This run uses the ASAP7 PDK with modified .lib files. The gates' delay, capacitance and power values were changed, so the results differ from those of the original ASAP7. The other PDK files (.lef, .gds, wire RC) are unchanged.

===== src/rtl/multi_cycle_ctrl.sv =====
// ---------------------------------------------------------------------------
// multi_cycle_ctrl
//   Moore control FSM for a multi-cycle MIPS datapath. It sequences
//   FETCH / DECODE / EXECUTE / MEM / WRITEBACK and drives the datapath enables
//   and mux selects from the current state. It also counts retired
//   instructions.
//
//   The only input-dependent outputs are IRWrite and PCWrite in FETCH. Both
//   follow MemReady, so the instruction register and the PC update only on the
//   cycle in which the fetch actually completes.
//
// Optional feature (compile-time macro CTRL_ILLEGAL_TRAP_EN):
//   defined   : an illegal opcode seen in DECODE enters TRAP. TRAP raises
//               Illegal, holds every other control low and stays there until
//               RST. The trapping instruction is not counted as retired.
//   undefined : an illegal opcode is treated as a NOP. The FSM returns to FETCH
//               and counts the instruction as retired. TRAP is unreachable and
//               Illegal is tied low.
//
// Ports
//   CLK, RST        clock (rising edge) and synchronous active-high reset
//   Op, Funct       instruction fields (Funct is decoded by ALU control, not here)
//   Zero            ALU zero flag (qualifies PCWriteCond in the datapath)
//   MemReady        memory completes the current access this cycle
//   PCWrite, PCWriteCond, IorD, MemRead, MemWrite, IRWrite, RegDst, MemtoReg,
//   RegWrite, ALUSrcA, ALUSrcB[1:0], ALUOp[1:0], PCSource[1:0]
//                   datapath controls
//   State           current state encoding (debug)
//   RetCnt          retired-instruction counter, wraps modulo 2^RET_CNT_WIDTH
//   Illegal         illegal-opcode trap flag
// ---------------------------------------------------------------------------
module multi_cycle_ctrl #(
    parameter int RET_CNT_WIDTH = 32,
    parameter int STATE_WIDTH   = 4
) (
    input  logic                     CLK,
    input  logic                     RST,
    input  logic [5:0]               Op,
    input  logic [5:0]               Funct,
    input  logic                     Zero,
    input  logic                     MemReady,
    output logic                     PCWrite,
    output logic                     PCWriteCond,
    output logic                     IorD,
    output logic                     MemRead,
    output logic                     MemWrite,
    output logic                     IRWrite,
    output logic                     RegDst,
    output logic                     MemtoReg,
    output logic                     RegWrite,
    output logic                     ALUSrcA,
    output logic [1:0]               ALUSrcB,
    output logic [1:0]               ALUOp,
    output logic [1:0]               PCSource,
    output logic [STATE_WIDTH-1:0]   State,
    output logic [RET_CNT_WIDTH-1:0] RetCnt,
    output logic                     Illegal
);

    typedef enum logic [3:0] {
        S_FETCH  = 4'd0,
        S_DECODE = 4'd1,
        S_MEMADR = 4'd2,
        S_MEMRD  = 4'd3,
        S_MEMWB  = 4'd4,
        S_MEMWR  = 4'd5,
        S_EXEC   = 4'd6,
        S_RWB    = 4'd7,
        S_BRANCH = 4'd8,
        S_JUMP   = 4'd9,
        S_ADDIEX = 4'd10,
        S_ADDIWB = 4'd11,
        S_TRAP   = 4'd12
    } state_e;

    localparam logic [5:0] OP_RTYPE = 6'b000000;
    localparam logic [5:0] OP_LW    = 6'b100011;
    localparam logic [5:0] OP_SW    = 6'b101011;
    localparam logic [5:0] OP_BEQ   = 6'b000100;
    localparam logic [5:0] OP_J     = 6'b000010;
    localparam logic [5:0] OP_ADDI  = 6'b001000;

    state_e                   state_q, state_d;
    logic [RET_CNT_WIDTH-1:0] retcnt_q, retcnt_d;
    logic                     retire;

    // Funct is decoded by the ALU control, and Zero is consumed by the PC
    // write-enable logic. Neither one affects sequencing.
    logic unused_inputs;
    assign unused_inputs = ^{Funct, Zero};

    // ------------------------------------------------------------------
    // State and counter registers
    // ------------------------------------------------------------------
    always_ff @(posedge CLK) begin
        if (RST) begin
            state_q  <= S_FETCH;
            retcnt_q <= '0;
        end else begin
            state_q  <= state_d;
            retcnt_q <= retcnt_d;
        end
    end

    // ------------------------------------------------------------------
    // Next state and retirement
    //   An instruction retires on the transition that brings it back to
    //   FETCH. A branch retires whether or not it is taken.
    // ------------------------------------------------------------------
    always_comb begin
        state_d = state_q;
        retire  = 1'b0;
        unique case (state_q)
            S_FETCH: begin
                if (MemReady) state_d = S_DECODE;
            end
            S_DECODE: begin
                case (Op)
                    OP_RTYPE:      state_d = S_EXEC;
                    OP_LW, OP_SW:  state_d = S_MEMADR;
                    OP_BEQ:        state_d = S_BRANCH;
                    OP_J:          state_d = S_JUMP;
                    OP_ADDI:       state_d = S_ADDIEX;
                    default: begin
`ifdef CTRL_ILLEGAL_TRAP_EN
                        state_d = S_TRAP;
`else
                        // Unknown opcode behaves as a NOP and still retires.
                        state_d = S_FETCH;
                        retire  = 1'b1;
`endif
                    end
                endcase
            end
            S_MEMADR: state_d = (Op == OP_LW) ? S_MEMRD : S_MEMWR;
            S_MEMRD: begin
                if (MemReady) state_d = S_MEMWB;
            end
            S_MEMWB: begin
                state_d = S_FETCH;
                retire  = 1'b1;
            end
            S_MEMWR: begin
                if (MemReady) begin
                    state_d = S_FETCH;
                    retire  = 1'b1;
                end
            end
            S_EXEC:   state_d = S_RWB;
            S_RWB: begin
                state_d = S_FETCH;
                retire  = 1'b1;
            end
            S_BRANCH: begin
                state_d = S_FETCH;
                retire  = 1'b1;
            end
            S_JUMP: begin
                state_d = S_FETCH;
                retire  = 1'b1;
            end
            S_ADDIEX: state_d = S_ADDIWB;
            S_ADDIWB: begin
                state_d = S_FETCH;
                retire  = 1'b1;
            end
`ifdef CTRL_ILLEGAL_TRAP_EN
            S_TRAP:   state_d = S_TRAP;   // only RST leaves TRAP
`endif
            default:  state_d = S_FETCH;
        endcase
    end

    // The counter simply wraps modulo 2^RET_CNT_WIDTH.
    assign retcnt_d = retire ? retcnt_q + 1'b1 : retcnt_q;

    // ------------------------------------------------------------------
    // Control outputs, decoded from state (Moore). MemRead and MemWrite
    // depend only on state, so they stay steady across stall cycles.
    // ------------------------------------------------------------------
    always_comb begin
        PCWrite     = 1'b0;
        PCWriteCond = 1'b0;
        IorD        = 1'b0;
        MemRead     = 1'b0;
        MemWrite    = 1'b0;
        IRWrite     = 1'b0;
        RegDst      = 1'b0;
        MemtoReg    = 1'b0;
        RegWrite    = 1'b0;
        ALUSrcA     = 1'b0;
        ALUSrcB     = 2'd0;
        ALUOp       = 2'd0;
        PCSource    = 2'd0;
        unique case (state_q)
            S_FETCH: begin
                MemRead = 1'b1;
                ALUSrcB = 2'd1;
                IRWrite = MemReady;   // capture instruction and PC+4 together
                PCWrite = MemReady;
            end
            S_DECODE: ALUSrcB = 2'd3;   // precompute branch target
            S_MEMADR: begin
                ALUSrcA = 1'b1;
                ALUSrcB = 2'd2;
            end
            S_MEMRD: begin
                MemRead = 1'b1;
                IorD    = 1'b1;
            end
            S_MEMWB: begin
                RegWrite = 1'b1;
                MemtoReg = 1'b1;
            end
            S_MEMWR: begin
                MemWrite = 1'b1;
                IorD     = 1'b1;
            end
            S_EXEC: begin
                ALUSrcA = 1'b1;
                ALUOp   = 2'd2;
            end
            S_RWB: begin
                RegWrite = 1'b1;
                RegDst   = 1'b1;
            end
            S_BRANCH: begin
                ALUSrcA     = 1'b1;
                ALUOp       = 2'd1;
                PCWriteCond = 1'b1;
                PCSource    = 2'd1;
            end
            S_JUMP: begin
                PCWrite  = 1'b1;
                PCSource = 2'd2;
            end
            S_ADDIEX: begin
                ALUSrcA = 1'b1;
                ALUSrcB = 2'd2;
            end
            S_ADDIWB: RegWrite = 1'b1;
            default: ;
        endcase
    end

`ifdef CTRL_ILLEGAL_TRAP_EN
    assign Illegal = (state_q == S_TRAP);
`else
    assign Illegal = 1'b0;
`endif

    assign State  = STATE_WIDTH'(state_q);
    assign RetCnt = retcnt_q;

endmodule


===== config.mk =====
export PLATFORM = asap7
export DESIGN_NAME = multi_cycle_ctrl
export DESIGN_NICKNAME = d
export VERILOG_FILES = /design/src/rtl/multi_cycle_ctrl.sv
export SDC_FILE = /design/constraint.sdc
export NUM_CORES = 1
export LEC_CHECK = 0
export BUFFER_PORTS_ARGS = -buffer_cell BUFx2_ASAP7_75t_R
export CAP_MARGIN = 20
export CORE_MARGIN = 1
export CORE_UTILIZATION = 40
export CORNER = TC
export CTS_CLUSTER_DIAMETER = 20
export CTS_CLUSTER_SIZE = 20
export DETAILED_ROUTE_END_ITERATION = 10
export GPL_TIMING_DRIVEN = 1
export SLEW_MARGIN = 20
export SYNTH_ARGS = -nofsm -noshare
export SYNTH_HDL_FRONTEND = slang
export SYNTH_SLANG_ARGS = --single-unit
export TC_NLDM_LIB_FILES = /design/modified/asap7sc7p5t_AO_RVT_TT_nldm_211120.lib /design/modified/asap7sc7p5t_INVBUF_RVT_TT_nldm_220122.lib /design/modified/asap7sc7p5t_OA_RVT_TT_nldm_211120.lib /design/modified/asap7sc7p5t_SIMPLE_RVT_TT_nldm_211120.lib /design/modified/asap7sc7p5t_SEQ_RVT_TT_nldm_220123.lib
export TNS_END_PERCENT = 5

===== constraint.sdc =====
# times in ps, capacitances in fF
create_clock -name CLK -period 400 [get_ports CLK]
set_input_delay 80 -clock CLK [delete_from_list [all_inputs] [get_ports CLK]]
set_output_delay 80 -clock CLK [all_outputs]
set_load 0.5 [all_outputs]

===== asap7_excerpts/config.mk =====
# Some lines of asap7/config.mk
# A value set with ?= is a default, which the design's own settings replace.
export DONT_USE_CELLS          = *x1p*_ASAP7* *xp*_ASAP7*
export DONT_USE_CELLS          += SDF* ICG*
export PLACE_DENSITY ?= 0.60
export MIN_ROUTING_LAYER       ?= M2
export MIN_CLK_ROUTING_LAYER   ?= M4
export MAX_ROUTING_LAYER       ?= M7

===== asap7_excerpts/tech.lef =====
# Some lines of asap7/lef/asap7_tech_1x_201209.lef
LAYER M2
  TYPE ROUTING ;
  DIRECTION HORIZONTAL ;
  WIDTH 0.018 ;
  PITCH 0.045 0.036 ;
END M2
LAYER M3
  TYPE ROUTING ;
  DIRECTION VERTICAL ;
  PITCH 0.036 ;
  WIDTH 0.018 ;
END M3
LAYER M4
  TYPE ROUTING ;
  DIRECTION HORIZONTAL ;
  PITCH 0.048 ;
  WIDTH 0.024 ;
END M4
LAYER M5
  TYPE ROUTING ;
  DIRECTION VERTICAL ;
  PITCH 0.048 ;
  WIDTH 0.024 ;
END M5
LAYER M6
  TYPE ROUTING ;
  DIRECTION HORIZONTAL ;
  PITCH 0.064 ;
  WIDTH 0.032 ;
END M6
LAYER M7
  TYPE ROUTING ;
  DIRECTION VERTICAL ;
  PITCH 0.064 ;
  WIDTH 0.032 ;
  TYPE ROUTING ;
  DIRECTION VERTICAL ;
END M7
# Some lines of asap7/lef/asap7sc7p5t_28_R_1x_220121a.lef
SITE asap7sc7p5t
  CLASS CORE ;
  SIZE 0.054 BY 0.270 ;
END asap7sc7p5t

===== asap7_excerpts/setRC.tcl =====
# Some lines of asap7/setRC.tcl
# kohm/um and fF/um, for estimates until the routed wires are extracted.
set_layer_rc -layer M2 -resistance 4.62311E-02 -capacitance 1.84542E-01
set_layer_rc -layer M3 -resistance 3.63251E-02 -capacitance 1.53955E-01
set_layer_rc -layer M4 -resistance 2.03083E-02 -capacitance 1.89434E-01
set_layer_rc -layer M5 -resistance 1.93005E-02 -capacitance 1.71593E-01
set_layer_rc -layer M6 -resistance 1.18619E-02 -capacitance 1.76146E-01
set_layer_rc -layer M7 -resistance 1.25311E-02 -capacitance 1.47030E-01
set_wire_rc -signal -resistance 3.23151E-02 -capacitance 1.73323E-01
set_wire_rc -clock -resistance 5.13971E-02 -capacitance 1.44549E-01

===== asap7_excerpts/modified/cells.lib =====
/* Modified .lib (not the original ASAP7 values) */
/* Excerpt of the modified library that the flow read. It holds, for a selection of cell families,
   the type with the most total area after synthesis of the first run. It also covers part of the
   worst setup path after layout of the first run. Delay tables are given for some arcs of that
   path, cut to the rows and columns near its slews and loads. Of an arc's conditions, only those
   that set its delay on the path are kept. Further tables are examples, with their first few index
   points only. Units and nominal conditions, the same in each file, are given once. Everything else
   is left out. */
/* /design/modified/asap7sc7p5t_AO_RVT_TT_nldm_211120.lib (modified) */
library (asap7sc7p5t_AO_RVT_TT_nldm_211120) {
  delay_model : table_lookup;
  capacitive_load_unit (1,ff);
  leakage_power_unit : "1pW";
  time_unit : "1ps";
  voltage_unit : "1V";
  nom_voltage : 0.7;
  lu_table_template (delay_template_7x7_x1) {
    variable_1 : input_net_transition;
    variable_2 : total_output_net_capacitance;
  }
  cell (AO21x1_ASAP7_75t_R) {
    area : 0.08748;
    leakage_power () {
      value : 111.626;
    }
    pin (Y) {
      direction : output;
      function : "(A1 * A2) + (B)";
      timing () {
        related_pin : "A1";
        timing_sense : positive_unate;
        timing_type : combinational;
        cell_rise (delay_template_7x7_x1) {
          index_1 ("5, 10");
          index_2 ("0.72, 1.44, 2.88");
          values ( \
            "15.4822, 18.521, 24.0427", \
            "16.511, 19.5483, 25.0649" \
          );
        }
      }
    }
    pin (A1) {
      direction : input;
      capacitance : 0.650549;
      rise_capacitance : 0.650549;
      fall_capacitance : 0.64055;
    }
    pin (A2) {
      direction : input;
      capacitance : 0.666923;
      rise_capacitance : 0.666923;
      fall_capacitance : 0.666444;
    }
    pin (B) {
      direction : input;
      capacitance : 0.667762;
      rise_capacitance : 0.660477;
      fall_capacitance : 0.667762;
    }
  }
}
/* /design/modified/asap7sc7p5t_INVBUF_RVT_TT_nldm_220122.lib (modified) */
library (asap7sc7p5t_INVBUF_RVT_TT_nldm_211120) {
  lu_table_template (delay_template_7x7_x1) {
    variable_1 : input_net_transition;
    variable_2 : total_output_net_capacitance;
  }
  cell (BUFx2_ASAP7_75t_R) {
    area : 0.0729;
    leakage_power () {
      value : 128.24;
    }
    pin (Y) {
      direction : output;
      function : "A";
      timing () {
        related_pin : "A";
        timing_sense : positive_unate;
        timing_type : combinational;
        cell_rise (delay_template_7x7_x1) {
          index_1 ("5, 10, 20");
          index_2 ("1.44, 2.88");
          values ( \
            "18.1674, 21.7244", \
            "20.0745, 23.5567", \
            "23.5402, 27.0459" \
          );
        }
      }
    }
    pin (A) {
      direction : input;
      capacitance : 0.587707;
      rise_capacitance : 0.587707;
      fall_capacitance : 0.587653;
    }
  }
  cell (INVx1_ASAP7_75t_R) {
    area : 0.04374;
    leakage_power () {
      value : 97.2017;
    }
    pin (Y) {
      direction : output;
      function : "!A";
      timing () {
        related_pin : "A";
        timing_sense : negative_unate;
        timing_type : combinational;
        cell_rise (delay_template_7x7_x1) {
          index_1 ("5, 10, 20");
          index_2 ("0.72, 1.44");
          values ( \
            "5.04222, 7.18411", \
            "6.35053, 8.47961", \
            "8.46304, 11.1461" \
          );
        }
      }
    }
    pin (A) {
      direction : input;
      capacitance : 0.737714;
      rise_capacitance : 0.737714;
      fall_capacitance : 0.73738;
    }
  }
}
/* /design/modified/asap7sc7p5t_OA_RVT_TT_nldm_211120.lib (modified) */
library (asap7sc7p5t_OA_RVT_TT_nldm_211120) {
  lu_table_template (delay_template_7x7_x1) {
    variable_1 : input_net_transition;
    variable_2 : total_output_net_capacitance;
  }
  power_lut_template (power_template_7x7_x1) {
    variable_1 : input_transition_time;
    variable_2 : total_output_net_capacitance;
  }
  cell (OAI21x1_ASAP7_75t_R) {
    area : 0.11664;
    leakage_power () {
      value : 124.676;
    }
    pin (Y) {
      direction : output;
      function : "(!A1 * !A2) + (!B)";
      timing () {
        related_pin : "A1";
        timing_sense : negative_unate;
        timing_type : combinational;
        cell_rise (delay_template_7x7_x1) {
          index_1 ("5, 10, 20");
          index_2 ("0.72, 1.44, 2.88");
          values ( \
            "7.33544, 9.35879, 13.3744", \
            "8.41251, 10.4562, 14.4971", \
            "10.6466, 12.7963, 16.8514" \
          );
        }
      }
      internal_power () {
        related_pin : "B";
        when : "(!A1 * A2)";
        rise_power (power_template_7x7_x1) {
          index_1 ("5, 10");
          index_2 ("0.72, 1.44");
          values ( \
            "0.459022, 0.463952", \
            "0.445651, 0.45458" \
          );
        }
      }
    }
    pin (A1) {
      direction : input;
      capacitance : 1.10128;
      rise_capacitance : 1.10128;
      fall_capacitance : 1.08608;
    }
    pin (A2) {
      direction : input;
      capacitance : 0.942972;
      rise_capacitance : 0.942972;
      fall_capacitance : 0.942898;
    }
    pin (B) {
      direction : input;
      capacitance : 1.23818;
      rise_capacitance : 1.23606;
      fall_capacitance : 1.23818;
    }
  }
}
/* /design/modified/asap7sc7p5t_SIMPLE_RVT_TT_nldm_211120.lib (modified) */
library (asap7sc7p5t_SIMPLE_RVT_TT_nldm_211120) {
  lu_table_template (delay_template_7x7_x1) {
    variable_1 : input_net_transition;
    variable_2 : total_output_net_capacitance;
  }
  power_lut_template (power_template_7x7_x1) {
    variable_1 : input_transition_time;
    variable_2 : total_output_net_capacitance;
  }
  cell (AND3x1_ASAP7_75t_R) {
    area : 0.08748;
    leakage_power () {
      value : 159.201;
    }
    pin (Y) {
      direction : output;
      function : "(A * B * C)";
      timing () {
        related_pin : "A";
        timing_sense : positive_unate;
        timing_type : combinational;
        cell_rise (delay_template_7x7_x1) {
          index_1 ("5, 10, 20");
          index_2 ("0.72, 1.44, 2.88");
          values ( \
            "14.018, 16.4388, 20.5787", \
            "14.8474, 17.2984, 21.3907", \
            "16.6817, 19.0622, 23.1949" \
          );
        }
      }
    }
    pin (A) {
      direction : input;
      capacitance : 0.778477;
      rise_capacitance : 0.777615;
      fall_capacitance : 0.778477;
    }
    pin (B) {
      direction : input;
      capacitance : 0.72998;
      rise_capacitance : 0.72998;
      fall_capacitance : 0.714253;
    }
    pin (C) {
      direction : input;
      capacitance : 0.729023;
      rise_capacitance : 0.729023;
      fall_capacitance : 0.711846;
    }
  }
  cell (MAJx2_ASAP7_75t_R) {
    area : 0.13122;
    leakage_power () {
      value : 277.264;
    }
    pin (Y) {
      direction : output;
      function : "(A * B) + (A * C) + (B * C)";
      timing () {
        related_pin : "A";
        timing_sense : positive_unate;
        timing_type : combinational;
        cell_rise (delay_template_7x7_x1) {
          index_1 ("5, 10, 20");
          index_2 ("1.44, 2.88");
          values ( \
            "19.6258, 23.1084", \
            "20.9618, 24.4374", \
            "23.8913, 27.3533" \
          );
        }
      }
    }
    pin (A) {
      direction : input;
      capacitance : 0.585666;
      rise_capacitance : 0.585309;
      fall_capacitance : 0.585666;
    }
    pin (B) {
      direction : input;
      capacitance : 1.10516;
      rise_capacitance : 1.09639;
      fall_capacitance : 1.10516;
    }
    pin (C) {
      direction : input;
      capacitance : 0.93983;
      rise_capacitance : 0.93983;
      fall_capacitance : 0.939014;
    }
  }
  cell (NAND2x1_ASAP7_75t_R) {
    area : 0.08748;
    leakage_power () {
      value : 117.694;
    }
    pin (Y) {
      direction : output;
      function : "(!A) + (!B)";
      timing () {
        related_pin : "A";
        timing_sense : negative_unate;
        timing_type : combinational;
        cell_rise (delay_template_7x7_x1) {
          index_1 ("5, 10, 20");
          index_2 ("0.72, 1.44");
          values ( \
            "10.9997, 14.1418", \
            "12.818, 16.0632", \
            "16.6957, 19.8798" \
          );
        }
      }
    }
    pin (A) {
      direction : input;
      capacitance : 1.31694;
      rise_capacitance : 1.31694;
      fall_capacitance : 1.26878;
    }
    pin (B) {
      direction : input;
      capacitance : 1.31714;
      rise_capacitance : 1.31516;
      fall_capacitance : 1.31714;
    }
  }
  cell (NOR3x1_ASAP7_75t_R) {
    area : 0.16038;
    leakage_power () {
      value : 80.57;
    }
    pin (Y) {
      direction : output;
      function : "(!A * !B * !C)";
      timing () {
        related_pin : "A";
        timing_sense : negative_unate;
        timing_type : combinational;
        cell_rise (delay_template_7x7_x1) {
          index_1 ("5, 10");
          index_2 ("0.72, 1.44");
          values ( \
            "10.996, 14.5813", \
            "12.6121, 16.2968" \
          );
        }
      }
    }
    pin (A) {
      direction : input;
      capacitance : 1.82902;
      rise_capacitance : 1.82902;
      fall_capacitance : 1.82474;
    }
    pin (B) {
      direction : input;
      capacitance : 1.77671;
      rise_capacitance : 1.70549;
      fall_capacitance : 1.77671;
    }
    pin (C) {
      direction : input;
      capacitance : 1.71693;
      rise_capacitance : 1.63818;
      fall_capacitance : 1.71693;
    }
  }
  cell (OR3x1_ASAP7_75t_R) {
    area : 0.08748;
    leakage_power () {
      value : 152.131;
    }
    pin (Y) {
      direction : output;
      function : "(A) + (B) + (C)";
      timing () {
        related_pin : "C";
        timing_sense : positive_unate;
        timing_type : combinational;
        cell_fall (delay_template_7x7_x1) {
          index_1 ("5, 10");
          index_2 ("1.44, 2.88");
          values ( \
            "25.8593, 30.7314", \
            "26.7901, 31.6692" \
          );
        }
      }
      internal_power () {
        related_pin : "C";
        rise_power (power_template_7x7_x1) {
          index_1 ("5, 10");
          index_2 ("0.72, 1.44, 2.88");
          values ( \
            "0.131374, 0.13687, 0.141613", \
            "0.12653, 0.131924, 0.137527" \
          );
        }
      }
    }
    pin (A) {
      direction : input;
      capacitance : 0.66249;
      rise_capacitance : 0.66249;
      fall_capacitance : 0.660141;
    }
    pin (B) {
      direction : input;
      capacitance : 0.619429;
      rise_capacitance : 0.606752;
      fall_capacitance : 0.619429;
    }
    pin (C) {
      direction : input;
      capacitance : 0.61975;
      rise_capacitance : 0.60589;
      fall_capacitance : 0.61975;
    }
  }
  cell (TIELOx1_ASAP7_75t_R) {
    area : 0.04374;
    leakage_power () {
      value : 1.88737;
    }
    pin (L) {
      direction : output;
      function : "0";
    }
  }
  cell (XNOR2x2_ASAP7_75t_R) {
    area : 0.16038;
    leakage_power () {
      value : 286.21;
    }
    pin (Y) {
      direction : output;
      function : "(A * B) + (!A * !B)";
      timing () {
        related_pin : "A";
        timing_sense : negative_unate;
        timing_type : combinational;
        when : "!B";
        cell_fall (delay_template_7x7_x1) {
          index_1 ("20, 40, 80");
          index_2 ("1.44, 2.88");
          values ( \
            "40.4662, 44.2626", \
            "45.3603, 49.1618", \
            "52.2115, 55.9986" \
          );
        }
      }
    }
    pin (A) {
      direction : input;
      capacitance : 1.12828;
      rise_capacitance : 1.12334;
      fall_capacitance : 1.12828;
    }
    pin (B) {
      direction : input;
      capacitance : 1.0908;
      rise_capacitance : 1.0908;
      fall_capacitance : 0.969493;
    }
  }
}
/* /design/modified/asap7sc7p5t_SEQ_RVT_TT_nldm_220123.lib (modified) */
library (asap7sc7p5t_SEQ_RVT_TT_nldm_220123) {
  lu_table_template (delay_template_7x7) {
    variable_1 : input_net_transition;
    variable_2 : total_output_net_capacitance;
  }
  power_lut_template (passive_power_template_7x1) {
    variable_1 : input_transition_time;
  }
  cell (DFFHQNx1_ASAP7_75t_R) {
    area : 0.2916;
    leakage_power () {
      value : 197.574;
    }
    pin (QN) {
      direction : output;
      function : "IQN";
      timing () {
        related_pin : "CLK";
        timing_sense : non_unate;
        timing_type : rising_edge;
        cell_rise (delay_template_7x7) {
          index_1 ("20, 40, 80");
          index_2 ("2.88, 5.76, 11.52");
          values ( \
            "78.9177, 95.1521, 123.986", \
            "85.5163, 101.745, 130.596", \
            "94.5844, 110.819, 139.663" \
          );
        }
      }
    }
    pin (CLK) {
      direction : input;
      capacitance : 0.531704;
      rise_capacitance : 0.531403;
      fall_capacitance : 0.531704;
      internal_power () {
        when : "(!D * !QN)";
        fall_power (passive_power_template_7x1) {
          index_1 ("5, 10, 20");
          values ( \
            "0.780418, 0.775751, 0.767728" \
          );
        }
      }
    }
    pin (D) {
      direction : input;
      capacitance : 0.625881;
      rise_capacitance : 0.625881;
      fall_capacitance : 0.622391;
    }
    ff (IQN,IQNN) {
      clocked_on : "CLK";
      next_state : "!D";
    }
  }
}

Results with the modified .lib:
* Yosys cells after proc, flatten, opt, wreduce, memory -nomap -nowiden *
Index checks and enable logic that the tools add are counted.

cells by class
  shift-type cells = 0
  bitwise logic cells = 0
  magnitude comparators = 0
  equal/unequal tests = 19
  div/mod/pow operators = 0
  $mul = 0
  $add $sub $neg = 1
  reductions and logical operators = 11
  multiplexer cells = 22

operators by type and width
  operator               count
  $add 32x1->32 const B  1
  $pmux 4 s7             1
  $pmux 4 s5             1
  $eq 4x3->1 const B     4
  $eq 4x4->1 const B     4
  $eq 6x6->1 const B     2
  $mux 4                 3
  $mux 1                 11
  $eq 4x2->1 const B     2
  $pmux 2 s2             2
  $reduce_or 2->1        4
  $eq 6x2->1 const B     1
  $eq 6x3->1 const B     1
  $eq 6x4->1 const B     1
  $logic_not 6->1        1
  $ne 2x2->1 const B     3
  $pmux 2 s3             1
  $reduce_or 6->1        1
  $reduce_or 5->1        1
  $eq 4x1->1 const B     1
  $logic_not 4->1        1
  $reduce_or 4->1        1
  $mux 3                 1
  $pmux 1 s3             1
  other kinds (3)        3

word-level totals
  RAM bits = 0
  memories = 0
  word-level logic and storage cells = 55
  register bits = 36
  input port bits = 16
  output and inout bits = 53
  bits in read-only memories = 0
  bits in latches = 0

* Depth between registers and ports, before layout *
Gate-level depths: netlist of the first run.

  depth in word-level cells = 4
  depth in mapped cells = 8
  mapped depth without buffers = 6

* Worst setup path after synthesis of the first run *
OpenSTA, ideal clock, no wires.

  kind = reg2reg
  from = reg retcnt_q[19], in the netlist RetCnt[19]
  to = reg retcnt_q[30], in the netlist RetCnt[30]
  slack = 95.6 ps
  setup time = 26.0 ps
  stages on the path, launching flop included = 7
  data required time = 374.0 ps
  path buffers = 0
  data arrival time = 278.4 ps
  clock period less this slack = 304.4 ps
  cell sequence = DFFHQNx1 -> OR5x1 -> OR5x1 -> OR4x1 -> OR2x2 -> OR3x1 -> AOI21x1

between the ends
  word-level cells in the longest chain between the ends = 1

ends and longest elaborated chain
  item                    line  text
  start, declared         84    logic [RET_CNT_WIDTH-1:0] retcnt_q, retcnt_d;
  start signal, assigned  101   retcnt_q <= retcnt_d;
  $add 32x1->32           175   assign retcnt_d = retire ? retcnt_q + 1'b1 : retcnt_q;

No other way between the ends.
A chain may end at the register's enable or synchronous reset.

* Final worst setup path of the first run *
  from = reg state_q[2], in the netlist State[2]
  to = out IorD

between the ends
  word-level cells in the longest chain between the ends = 3
  elaborated cells between the ends (all ways) = 4
  classes of those cells = eq/ne: 2; mux: 1; reduce/logical: 1

ends and longest elaborated chain
  item                                      line  text
  start, declared                           83    state_e state_q, state_d;
  start signal, assigned                    100   state_q <= state_d;
  $eq 4x3->1 or $eq 4x2->1 (tied branches)  195   unique case (state_q)
  $reduce_or 2->1 (no line) *               --
  $mux 1 *                                  195
  end, declared                             44    output logic IorD,

Every way passes the cells marked *; elsewhere a longest branch is shown, timed or not.

* Cells and area after synthesis of the first run, for the excerpt's cell types *
cells by type
  library cell                   count  area of all instances (µm²)
  DFFHQNx1                       36     10.498
  OR3x1                          31     2.712
  OAI21x1                        20     2.333
  AND3x1                         26     2.274
  INVx1                          37     1.618
  AO21x1                         13     1.137
  XNOR2x2                        7      1.123
  BUFx2                          11     0.802
  NAND2x1                        7      0.612
  NOR3x1                         3      0.481
  MAJx2                          1      0.131
  TIELOx1                        1      0.044
  types not in the excerpt (23)  93     10.191
  total                          286    33.957

* Slew, load and delay along the final worst setup path of the first run *
Loads are pin plus wire capacitance. Wire resistance can move a delay away from a plain table lookup.

launch
  kind = reg2out
  clock arrival at the launching flip-flop = 58.8 ps

arc by arc
  library cell  pins     edges       input wire delay (ps)  slew at the input (ps)  fanout  output load (fF)  cell delay (ps)
  DFFHQNx1      CLK->QN  rise->rise  0.0                    41.0                    5       5.53              100.4
  BUFx3         A->Y     rise->rise  0.5                    73.8                    11      9.96              46.4
  XNOR2x2       A->Y     rise->fall  1.1                    37.9                    1       0.67              42.8
  OR3x1         C->Y     fall->fall  0.0                    9.9                     2       2.00              28.6
  INVx1         A->Y     fall->rise  0.1                    17.7                    1       0.68              7.8
  BUFx2         A->Y     rise->rise  0.1                    8.3                     1       0.61              17.4

at the end point
  data arrival time = 304.1 ps
  data required time = 320.0 ps
  slack = 15.9 ps

Results with the modified .lib:
==> Implementation_results.wiki, run 1 <==
{| class="wikitable"
! Metric !! Value
|-
| Final setup skew || 6.50 ps
|-
| Clk buf depth || 2
|-
| Hold-fix buffer count after cts || 0
|-
| Count of yosys warnings during synthesis || 1
|-
| Final max-slew violation count || 0
|-
| Cell area power density || 6740 nW/um^2
|-
| Average cell area after synthesis || 0.119 um^2
|-
| Fraction of final layout cells with drive strength greater than 1 || 37.0%
|-
| Total routing resource utilization after global routing || 6.42%
|-
| Total clock buffers created by CTS || 5
|-
| Depth of the CTS H-tree || 2
|-
| Unrepaired setup endpoints after global routing || no
|-
| Wire length reported by the detailed router || 644 um
|-
| Detail-routed net length per standard cell || 1.59 um
|-
| Result of the run || finished clean
|-
| Wire length of the first global-routing pass || 1070 um
|-
| Number of inserted filler cells in the final layout || 475
|-
| Commonest non-fill, non-tap cell in the layout || BUFx2
|-
| Total of max-cap violations || 0
|-
| Leakage power of the design || 44.2 nW
|-
| Drt drc || 0
|-
| Final worst hold slack || 38.3 ps
|-
| Tcrit/Tclk final || 96.0%
|-
| Data arrival time of the worst path || 304 ps
|-
| Max Clock Freq || 2600 MHz
|-
| Clock Sink Count || 36
|-
| Layout area overhead || 17.0%
|-
| Synth Instances || 286
|-
| Worst-path maximum fanout || 11
|-
| Endpoints failing hold || 0
|-
| # IOs || 69
|-
| Core area || 81.8 um^2
|-
| Placed wire-length estimate || 494 um
|-
| Final ANT Viol Nets || 0
|-
| Clock network latency to the later pin of the worst-skew pair || 60 ps
|-
| Initial detailed-routing violation count || 69
|-
| Clock slew seen by the registers of the worst setup and hold paths || 42 ps
|-
| Worst Max-Slew Pin Slew || 112 ps
|-
| Final min period || 384 ps
|-
| Class of the worst hold path || in2reg
|-
| Number of inserted diodes || 0
|-
| Layout net count || 353
|-
| Number of global-route vias before repair || 2,438
|-
| Setup Crit Path Kind || reg2out
|-
| Netlist Area Pre-Place || 34.0 um^2
|-
| Top library cells by usage in the layout, fill and taps aside || BUFx2 (65), INVx1 (37), DFFHQNx1 (36)
|-
| PortBufs || 60
|-
| Die Wd || 11.2 um
|-
| Aggregate global routing overflow || 0
|-
| Critical Path Sink Type || output port
|-
| Synthesized Nets || 302
|-
| Initial core utilization || 41.5%
|-
| Part of the Yosys area used for sequential elements || 30.9%
|-
| Post-CTS sizing || 0
|-
| Full die area || 126 um^2
|-
| Area of all sequential standard cells || 10.5 um^2
|-
| Post-route core utilization || 48.6%
|-
| TritonCTS clock tree || done
|-
| Worst relative slew slack || 65.1%
|-
| CP required || 320 ps
|-
| Via count of the routed design || 2,535
|-
| Final setup fails || 0
|-
| Floorplan row count || 33
|-
| Setup bufs post-CTS || 0
|-
| Maximum number of pins on one net before global-route repair || 18
|-
| Crit start category || flip-flop
|-
| Cell chosen for the clock root || BUFx2
|-
| Synthesized flop and latch total || 36
|-
| Footprint of the multi-input gates || 19.7 um^2
|-
| Floorplan die height || 11.2 um
|-
| Placer congestion estimate || 0.507
|-
| Count of unique library cells instantiated by Yosys || 35
|-
| Peak supply drop || 2030 uV
|-
| Number of iterations in the first detailed-routing pass || 3
|-
| Number of vias per cell || 6.27
|-
| Accumulated negative setup slack || 0 ps
|}
[worst paths after layout]
kind         cells past startpoint                    start  slack, ps                      end
max                              5    State[2]$_SDFFE_PP0P_         16                     IorD
min                              2                      RST         38  RetCnt[28]$_SDFFE_PP0P_
max reg2reg                      6    State[3]$_SDFFE_PP0P_         60  RetCnt[27]$_SDFFE_PP0P_
min reg2reg                      2  RetCnt[31]$_SDFFE_PP0P_         67  RetCnt[31]$_SDFFE_PP0P_
[state kept, by name, summed over array words and instances, names as in the netlist]
signal / flops
State: 4
RetCnt: 32
[report_power, final]
| group | switching (mW) | internal, mW |
|---|---|---|
| Combinational | 0.0171 | 0.0156 |
| Sequential | 0.00169 | 0.146 |
| Clock | 0.0430 | 0.0447 |
[cells in the mapped netlist]
| cell | count | share of area [%] |
|---|---|---|
| OAI21x1 | 20 | 6.9 |
| AO221x1 | 1 | 0.43 |
| OAI22x1 | 1 | 0.43 |
| AND3x2 | 3 | 0.90 |
| AND2x2 | 11 | 2.8 |
| OR4x1 | 7 | 2.1 |
| AOI21x1 | 9 | 3.1 |
| BUFx6f | 2 | 0.86 |
| XOR2x2 | 1 | 0.47 |
| XNOR2x1 | 3 | 1.5 |
| INVx2 | 3 | 0.52 |
| OA21x2 | 4 | 1.2 |
| OR2x2 | 15 | 3.9 |
| AND4x1 | 5 | 1.5 |
| AND3x1 | 26 | 6.7 |
| NAND3x1 | 1 | 0.47 |
| NOR3x1 | 3 | 1.4 |
| TIELOx1 | 1 | 0.13 |
| NAND2x1 | 7 | 1.8 |
| BUFx2 | 11 | 2.4 |
| OR5x1 | 4 | 1.4 |
| NOR2x1 | 5 | 1.3 |
| INVx1 | 37 | 4.8 |
| XNOR2x2 | 7 | 3.3 |
| AO21x1 | 13 | 3.3 |
| AO32x1 | 1 | 0.34 |
| OR3x1 | 31 | 8.0 |
| AO211x2 | 2 | 1.4 |
| BUFx4f | 3 | 1.0 |
| AOI211x1 | 2 | 1.0 |
| DFFHQNx1 | 36 | 31 |
| BUFx3 | 5 | 1.3 |
| AO31x2 | 1 | 0.69 |
| OA211x2 | 4 | 1.4 |
| MAJx2 | 1 | 0.39 |
[metal layers]
layer  wire (um)  global-route usage [%]  vias up
M3           313                    12.4      100
M5            34                    2.48        0
M6             0                       0        0
M1             -                       -     1063
M7             0                       0        -
M2           258                    14.3     1326
M4            38                    2.26       46
[critical path, cell delays in order, from the launching register on]
cell	delay [ps]
DFFHQNx1	100
BUFx3	46
XNOR2x2	43
OR3x1	29
INVx1	8
BUFx2	17
[layout make-up]
cell class                      instances  share of cell area (%)
Timing Repair Buffer                   65                    12.1
Multi-Input combinational cell        188                    49.7
Inverter                               40                    4.51
Clock buffer                            6                    2.02
Clock inverter                          2                   0.330
Tap cell                               66                    4.84
Sequential cell                        36                    26.4
Tie cell                                1                   0.110
[stage by stage]
step,power (mW),area [um^2],worst slack (ps),cells
final,0.268,39.7,15.9,404
after global routing,0.274,39.7,4.58,404
after CTS,0.269,39.7,14.3,404
after detailed placement,0.187,38.8,53.1,396
after global placement,0.187,38.8,54.3,396
after floorplan,0.182,34.0,95.6,286
[cell families after synthesis]
logic type               synth area share, %
AND/OR/NAND/NOR                         32.2
buffers and inverters                   10.8
AO/OA/AOI/OAI                           20.2
flip-flops                              30.9
XOR/XNOR                                5.32
adder cells (fa/ha/maj)                0.386
other                                  0.129
Note: power is estimated with default switching activity, not from simulation.
==> run 2, diff against run 1 <==
- SETUP_SLACK_MARGIN: default -> 30.0
Results with the modified .lib:
==> run 2 against run 1 <==
Against the previous run:
- combinational power is 2% higher
- register-to-register slack about the same
- cell count grew 0.74%
- critical path depth unchanged
- final area grew 0.73%
- largest power group unchanged
==> Implementation_results.wiki, run 2 (same netlist as run 1, synthesis figures left out) <==
{| class="wikitable"
! Metric !! Value
|-
| Worst-path maximum fanout || 12 (was 11)
|-
| Layout area overhead || 17.9% (was 17.0%)
|-
| Drt drc || 0 (unchanged)
|-
| Start point of the worst min-delay path || RST (unchanged)
|-
| R2r startpoint || State[3]$_SDFFE_PP0P_ (unchanged)
|-
| Clock slew seen by the registers of the worst setup and hold paths || 42 ps (about the same)
|-
| Number of global-route vias before repair || 2,447 (was 2,438)
|-
| Worst Max-Slew Pin Slew || 112 ps (about the same)
|-
| Total routing resource utilization after global routing || 6.46% (was 6.42%)
|-
| PortBufs || 60 (unchanged)
|-
| # IOs || 69 (unchanged)
|-
| Cell area power density || 6710 nW/um^2 (was 6740 nW/um^2)
|-
| Floorplan die height || 11.2 um (unchanged)
|-
| Cell chosen for the clock root || BUFx2 (unchanged)
|-
| Number of vias per cell || 6.31 (was 6.27)
|-
| Aggregate global routing overflow || 0 (unchanged)
|-
| Overall power || 0.269 mW (was 0.268 mW)
|-
| TritonCTS clock tree || done (unchanged)
|-
| Critical Path, Cell by Cell || BUFx3 > NOR2x1 > AND3x1 > OR2x2 > BUFx2 (was BUFx3 > XNOR2x2 > OR3x1 > INVx1 > BUFx2)
|-
| Top library cells by usage in the layout, fill and taps aside || BUFx2 (65), INVx1 (37), DFFHQNx1 (34) (was BUFx2 (65), INVx1 (37), DFFHQNx1 (36))
|-
| Full die area || 126 um^2 (unchanged)
|-
| Fin cells || 407 (was 404)
|-
| Number of inserted filler cells in the final layout || 472 (was 475)
|-
| Accumulated negative setup slack || 0 ps (unchanged)
|-
| Placed wire-length estimate || 494 um (unchanged)
|-
| Core area || 81.8 um^2 (unchanged)
|-
| Clk buf depth || 2 (unchanged)
|-
| Post-placement cell area || 38.8 um^2 (unchanged)
|-
| Final setup fails || 0 (unchanged)
|-
| Via count of the routed design || 2,569 (was 2,535)
|-
| Leakage power of the design || 44.8 nW (was 44.2 nW)
|-
| Endpoints failing hold || 0 (unchanged)
|-
| Class of the worst hold path || in2reg (unchanged)
|-
| Number of inserted diodes || 0 (unchanged)
|-
| Tcrit/Tclk final || 89.9% (was 96.0%)
|-
| Initial detailed-routing violation count || 61 (was 69)
|-
| Number of iterations in the first detailed-routing pass || 4 (was 3)
|-
| Setup Crit Path Kind || reg2out (unchanged)
|-
| CP required || 320 ps (about the same)
|-
| Layout net count || 356 (was 353)
|-
| Setup ws final || 40.3 ps (was 15.9 ps)
|-
| Total of max-cap violations || 0 (unchanged)
|-
| Peak supply drop || 2030 uV (about the same)
|-
| Unrepaired setup endpoints after global routing || yes (was no)
|-
| Commonest non-fill, non-tap cell in the layout || BUFx2 (unchanged)
|-
| Worst relative slew slack || 65.1% (about the same)
|-
| Maximum number of pins on one net before global-route repair || 18 (unchanged)
|-
| Depth of the CTS H-tree || 2 (unchanged)
|-
| Wire length reported by the detailed router || 653 um (was 644 um)
|-
| Post-placement setup slack || 53.1 ps (unchanged)
|-
| Total clock buffers created by CTS || 5 (unchanged)
|-
| Slowest-stage cell, CP || DFFHQNx2 (was DFFHQNx1)
|-
| Max Clock Freq || 2780 MHz (was 2600 MHz)
|-
| Wire length of the first global-routing pass || 1070 um (about the same)
|-
| Largest register FFs || 32 (unchanged)
|-
| Initial core utilization || 41.5% (unchanged)
|-
| Final min period || 360 ps (was 384 ps)
|-
| Finished Cell Area || 40.0 um^2 (was 39.7 um^2)
|-
| Floorplan row count || 33 (unchanged)
|-
| Clock Sink Count || 36 (unchanged)
|-
| Final setup skew || 6.47 ps (was 6.50 ps)
|-
| Detail-routed net length per standard cell || 1.60 um (was 1.59 um)
|-
| Crit start category || flip-flop (unchanged)
|-
| Clock network latency to the later pin of the worst-skew pair || 61 ps (was 60 ps)
|-
| Result of the run || finished clean (unchanged)
|-
| Hold-fix buffer count after cts || 0 (unchanged)
|-
| Placed cells || 396 (unchanged)
|-
| Final ANT Viol Nets || 0 (unchanged)
|-
| Delay of the slowest critical-path stage || 99 ps (was 100 ps)
|-
| Data arrival time of the worst path || 280 ps (was 304 ps)
|-
| Final max-slew violation count || 0 (unchanged)
|-
| Placer congestion estimate || 0.507 (unchanged)
|-
| Fraction of final layout cells with drive strength greater than 1 || 38.1% (was 37.0%)
|-
| Die Wd || 11.2 um (unchanged)
|-
| Critical Path Sink Type || output port (unchanged)
|-
| Crit path launch || State[3]$_SDFFE_PP0P_ (was State[2]$_SDFFE_PP0P_)
|}
[run 2: cell types whose count changed in the layout (fill, tap and decap cells not counted), sizes merged]
cell,previous run,this run
BUF,71,74
[run 2: worst paths after layout]
kind | endpoint | slack, ps | cells past startpoint
worst min-delay path | RetCnt[28]$_SDFFE_PP0P_ | 38 | 2
worst min register to register | RetCnt[31]$_SDFFE_PP0P_ | 67 | 2
worst max register to register | RetCnt[27]$_SDFFE_PP0P_ | 61 | 6
worst max-delay path | PCWrite | 40 | 5
[run 2: power by group]
part | internal (mW) | leakage, nW | switching, mW
Clock | 0.0447 | 1.24 | 0.0430
Combinational | 0.0161 | 36.7 | 0.0174
Sequential | 0.146 | 6.88 | 0.00155
Total | 0.207 | 44.8 | 0.0619
[run 2: layout make-up]
cell class | instances | area [um^2] | area share (%)
multi-input cells | 188 | 19.7 | 49.3
flip-flops and latches | 36 | 10.5 | 26.3
repair buffers | 68 | 5.07 | 12.7
inverters | 40 | 1.79 | 4.48
well taps | 66 | 1.92 | 4.81
clock inverters | 2 | 0.131 | 0.328
clock buffers | 6 | 0.802 | 2.00
tie cells | 1 | 0.0437 | 0.109
[run 2: critical path, delay by kind of cell, from the launching register on]
| family | cells | cell delay (ps) |
|---|---|---|
| flops | 1 | 99 |
| simple gates | 3 | 59 |
| buf+inv | 2 | 60 |
[run 2: through the flow]
step / util [%] / hold slack (ps)
after floorplan: - / 68.0
after global placement: 47.5 / 70.0
after detailed placement: 47.5 / 70.4
after CTS: 48.8 / 37.8
after global routing: 48.9 / 35.5
final: 48.9 / 38.2
[run 2: routing by layer]
layer	global-route usage (%)	share of wire [%]	up-vias	routed length, um
M7	0	0	-	0
M6	0	0	0	0
M5	2.48	5.2	0	34
M4	2.26	6.0	46	39
M3	12.5	49	104	317
M2	14.3	40	1350	262
M1	-	-	1069	-
[run 2: repair_timing]
action | CTS | global route
endpoints found under the setup margin | 1 | 2
pin swaps | 0 | 0
setup buffers | 2 | 1
resized for setup | 1 | 1
==> run 3, diff against run 2 <==
- CELL_PAD_IN_SITES_DETAIL_PLACEMENT: default -> 0
- CELL_PAD_IN_SITES_GLOBAL_PLACEMENT: default -> 1
- PLACE_DENSITY_LB_ADDON: default -> 0.1
Results with the modified .lib:
==> run 3 against run 2 <==
Against the previous run:
- global-route usage is essentially flat
- worst hold slack got worse by 0.47 ps
- combinational power decreased by 3%
- critical path depth unchanged
- register-to-register slack worse by 10 ps
- cell count unchanged
- fmax grew 0.52%
- first-iteration DRC count shrank 80%
- flip-flop and latch count stayed put
==> Implementation_results.wiki, run 3 (same netlist as run 1, synthesis figures left out) <==
{| class="wikitable"
! Metric !! Value
|-
| Final min period || 358 ps (was 360 ps)
|-
| Largest register FFs || 32 (unchanged)
|-
| Die Wd || 11.2 um (unchanged)
|-
| Final setup fails || 0 (unchanged)
|-
| Layout net count || 356 (unchanged)
|-
| Placed wire-length estimate || 499 um (was 494 um)
|-
| Fraction of final layout cells with drive strength greater than 1 || 37.8% (was 38.1%)
|-
| Slowest-stage cell, CP || DFFHQNx1 (was DFFHQNx2)
|-
| Leakage power of the design || 44.9 nW (was 44.8 nW)
|-
| TritonCTS clock tree || done (unchanged)
|-
| Peak supply drop || 2290 uV (was 2030 uV)
|-
| Slack of the worst reg-to-reg path || 51 ps (was 61 ps)
|-
| Unrepaired setup endpoints after global routing || no (was yes)
|-
| Final worst hold slack || 37.8 ps (was 38.2 ps)
|-
| Initial core utilization || 41.5% (unchanged)
|-
| Total clock buffers created by CTS || 5 (unchanged)
|-
| Cell area power density || 6760 nW/um^2 (was 6710 nW/um^2)
|-
| Total of max-cap violations || 0 (unchanged)
|-
| Family with the most delay on the worst path || flip-flops (unchanged)
|-
| Clock Sink Count || 36 (unchanged)
|-
| Critical path buffer and inverter count || 2 (unchanged)
|-
| Crit path launch || State[0]$_SDFFE_PP0P_ (was State[3]$_SDFFE_PP0P_)
|-
| Class of the worst hold path || in2reg (unchanged)
|-
| Post-route core utilization || 49.0% (was 48.9%)
|-
| Placed cells || 395 (was 396)
|-
| Accumulated negative setup slack || 0 ps (unchanged)
|-
| Layout area overhead || 18.0% (was 17.9%)
|-
| Post-placement cell area || 38.7 um^2 (was 38.8 um^2)
|-
| Clock network latency to the later pin of the worst-skew pair || 59 ps (was 61 ps)
|-
| Worst relative slew slack || 38.9% (was 65.1%)
|-
| Result of the run || finished clean (unchanged)
|-
| Maximum number of pins on one net before global-route repair || 31 (was 18)
|-
| Number of inserted diodes || 0 (unchanged)
|-
| Core area || 81.8 um^2 (unchanged)
|-
| Worst Max-Slew Pin Slew || 195 ps (was 112 ps)
|-
| Total routing resource utilization after global routing || 6.42% (was 6.46%)
|-
| Tcrit/Tclk final || 89.5% (was 89.9%)
|-
| Max Clock Freq || 2790 MHz (was 2780 MHz)
|-
| Wire length of the first global-routing pass || 1060 um (was 1070 um)
|-
| Number of iterations in the first detailed-routing pass || 3 (was 4)
|-
| Floorplan row count || 33 (unchanged)
|-
| Clk buf depth || 2 (unchanged)
|-
| Aggregate global routing overflow || 0 (unchanged)
|-
| Endpoints failing hold || 0 (unchanged)
|-
| Setup Crit Path Kind || reg2out (unchanged)
|-
| Hold-fix buffer count after cts || 0 (unchanged)
|-
| Finished Cell Area || 40.1 um^2 (was 40.0 um^2)
|-
| Post-placement setup slack || 49.5 ps (was 53.1 ps)
|-
| Final ANT Viol Nets || 0 (unchanged)
|-
| Top library cells by usage in the layout, fill and taps aside || BUFx2 (66), INVx1 (37), DFFHQNx1 (35) (was BUFx2 (65), INVx1 (37), DFFHQNx1 (34))
|-
| Final setup skew || 6.39 ps (was 6.47 ps)
|-
| Wire length reported by the detailed router || 661 um (was 653 um)
|-
| Final max-slew violation count || 0 (unchanged)
|-
| Setup ws final || 42.1 ps (was 40.3 ps)
|-
| Depth of the CTS H-tree || 2 (unchanged)
|-
| PortBufs || 60 (unchanged)
|-
| Via count of the routed design || 2,589 (was 2,569)
|-
| Overall power || 0.271 mW (was 0.269 mW)
|-
| Worst-path maximum fanout || 14 (was 12)
|-
| Drt drc || 0 (unchanged)
|-
| Number of global-route vias before repair || 2,472 (was 2,447)
|-
| Start point of the worst min-delay path || RST (unchanged)
|-
| Floorplan die height || 11.2 um (unchanged)
|-
| Critical Path, Cell by Cell || BUFx3 > XNOR2x2 > AND3x1 > OR2x2 > BUFx2 (was BUFx3 > NOR2x1 > AND3x1 > OR2x2 > BUFx2)
|-
| Delay of the slowest critical-path stage || 80 ps (was 99 ps)
|-
| Cell chosen for the clock root || BUFx2 (unchanged)
|-
| CP required || 320 ps (about the same)
|-
| Commonest non-fill, non-tap cell in the layout || BUFx2 (unchanged)
|-
| Clock slew seen by the registers of the worst setup and hold paths || 42 ps (about the same)
|-
| Crit start category || flip-flop (unchanged)
|-
| Critical Path Sink Type || output port (unchanged)
|-
| R2r startpoint || State[3]$_SDFFE_PP0P_ (unchanged)
|-
| Detail-routed net length per standard cell || 1.62 um (was 1.60 um)
|-
| Number of vias per cell || 6.36 (was 6.31)
|-
| # IOs || 69 (unchanged)
|-
| Initial detailed-routing violation count || 12 (was 61)
|-
| Full die area || 126 um^2 (unchanged)
|-
| Data arrival time of the worst path || 278 ps (was 280 ps)
|-
| Placer congestion estimate || 0.515 (was 0.507)
|-
| Fin cells || 407 (unchanged)
|}
[run 3: cell count changes in the layout (fill, tap and decap cells not counted), sizes merged]
cell	before	now
BUF	74	76
INV	42	40
[run 3: metal layers]
metal	share of wire, %	up-vias	routed length, um	GRT usage [%]
M1	-	1069	-	-
M2	41	1366	269	13.9
M3	48	111	318	12.9
M4	6.7	43	44	2.42
M5	4.2	0	28	2.08
M6	0	0	0	0
M7	0	-	0	0
[run 3: power breakdown]
group	switching (mW)	internal (mW)	leakage [nW]
combinational	0.0171	0.0155	36.8
sequential	0.00166	0.146	6.83
clock	0.0401	0.0506	1.19
[run 3: path summary, 6_finish.rpt]
check                                               end  depth (start not counted)
worst min register to register  RetCnt[31]$_SDFFE_PP0P_                          2
worst min-delay path            RetCnt[30]$_SDFFE_PP0P_                          2
worst max-delay path                           RegWrite                          5
worst max register to register  RetCnt[27]$_SDFFE_PP0P_                          7
[run 3: cell type report]
class | count | area [um^2]
fill | 490 | 41.7
multi-input combinational | 188 | 19.7
sequential | 36 | 10.5
timing repair buffer | 68 | 5.07
tap | 66 | 1.92
inverter | 40 | 1.79
clock buffer | 8 | 0.991
tie | 1 | 0.0437
[run 3: timing repair]
item                                    4_1_cts  5_1_grt
setup buffers                                 2        2
resized for setup                             1        0
endpoints found under the setup margin        2        1
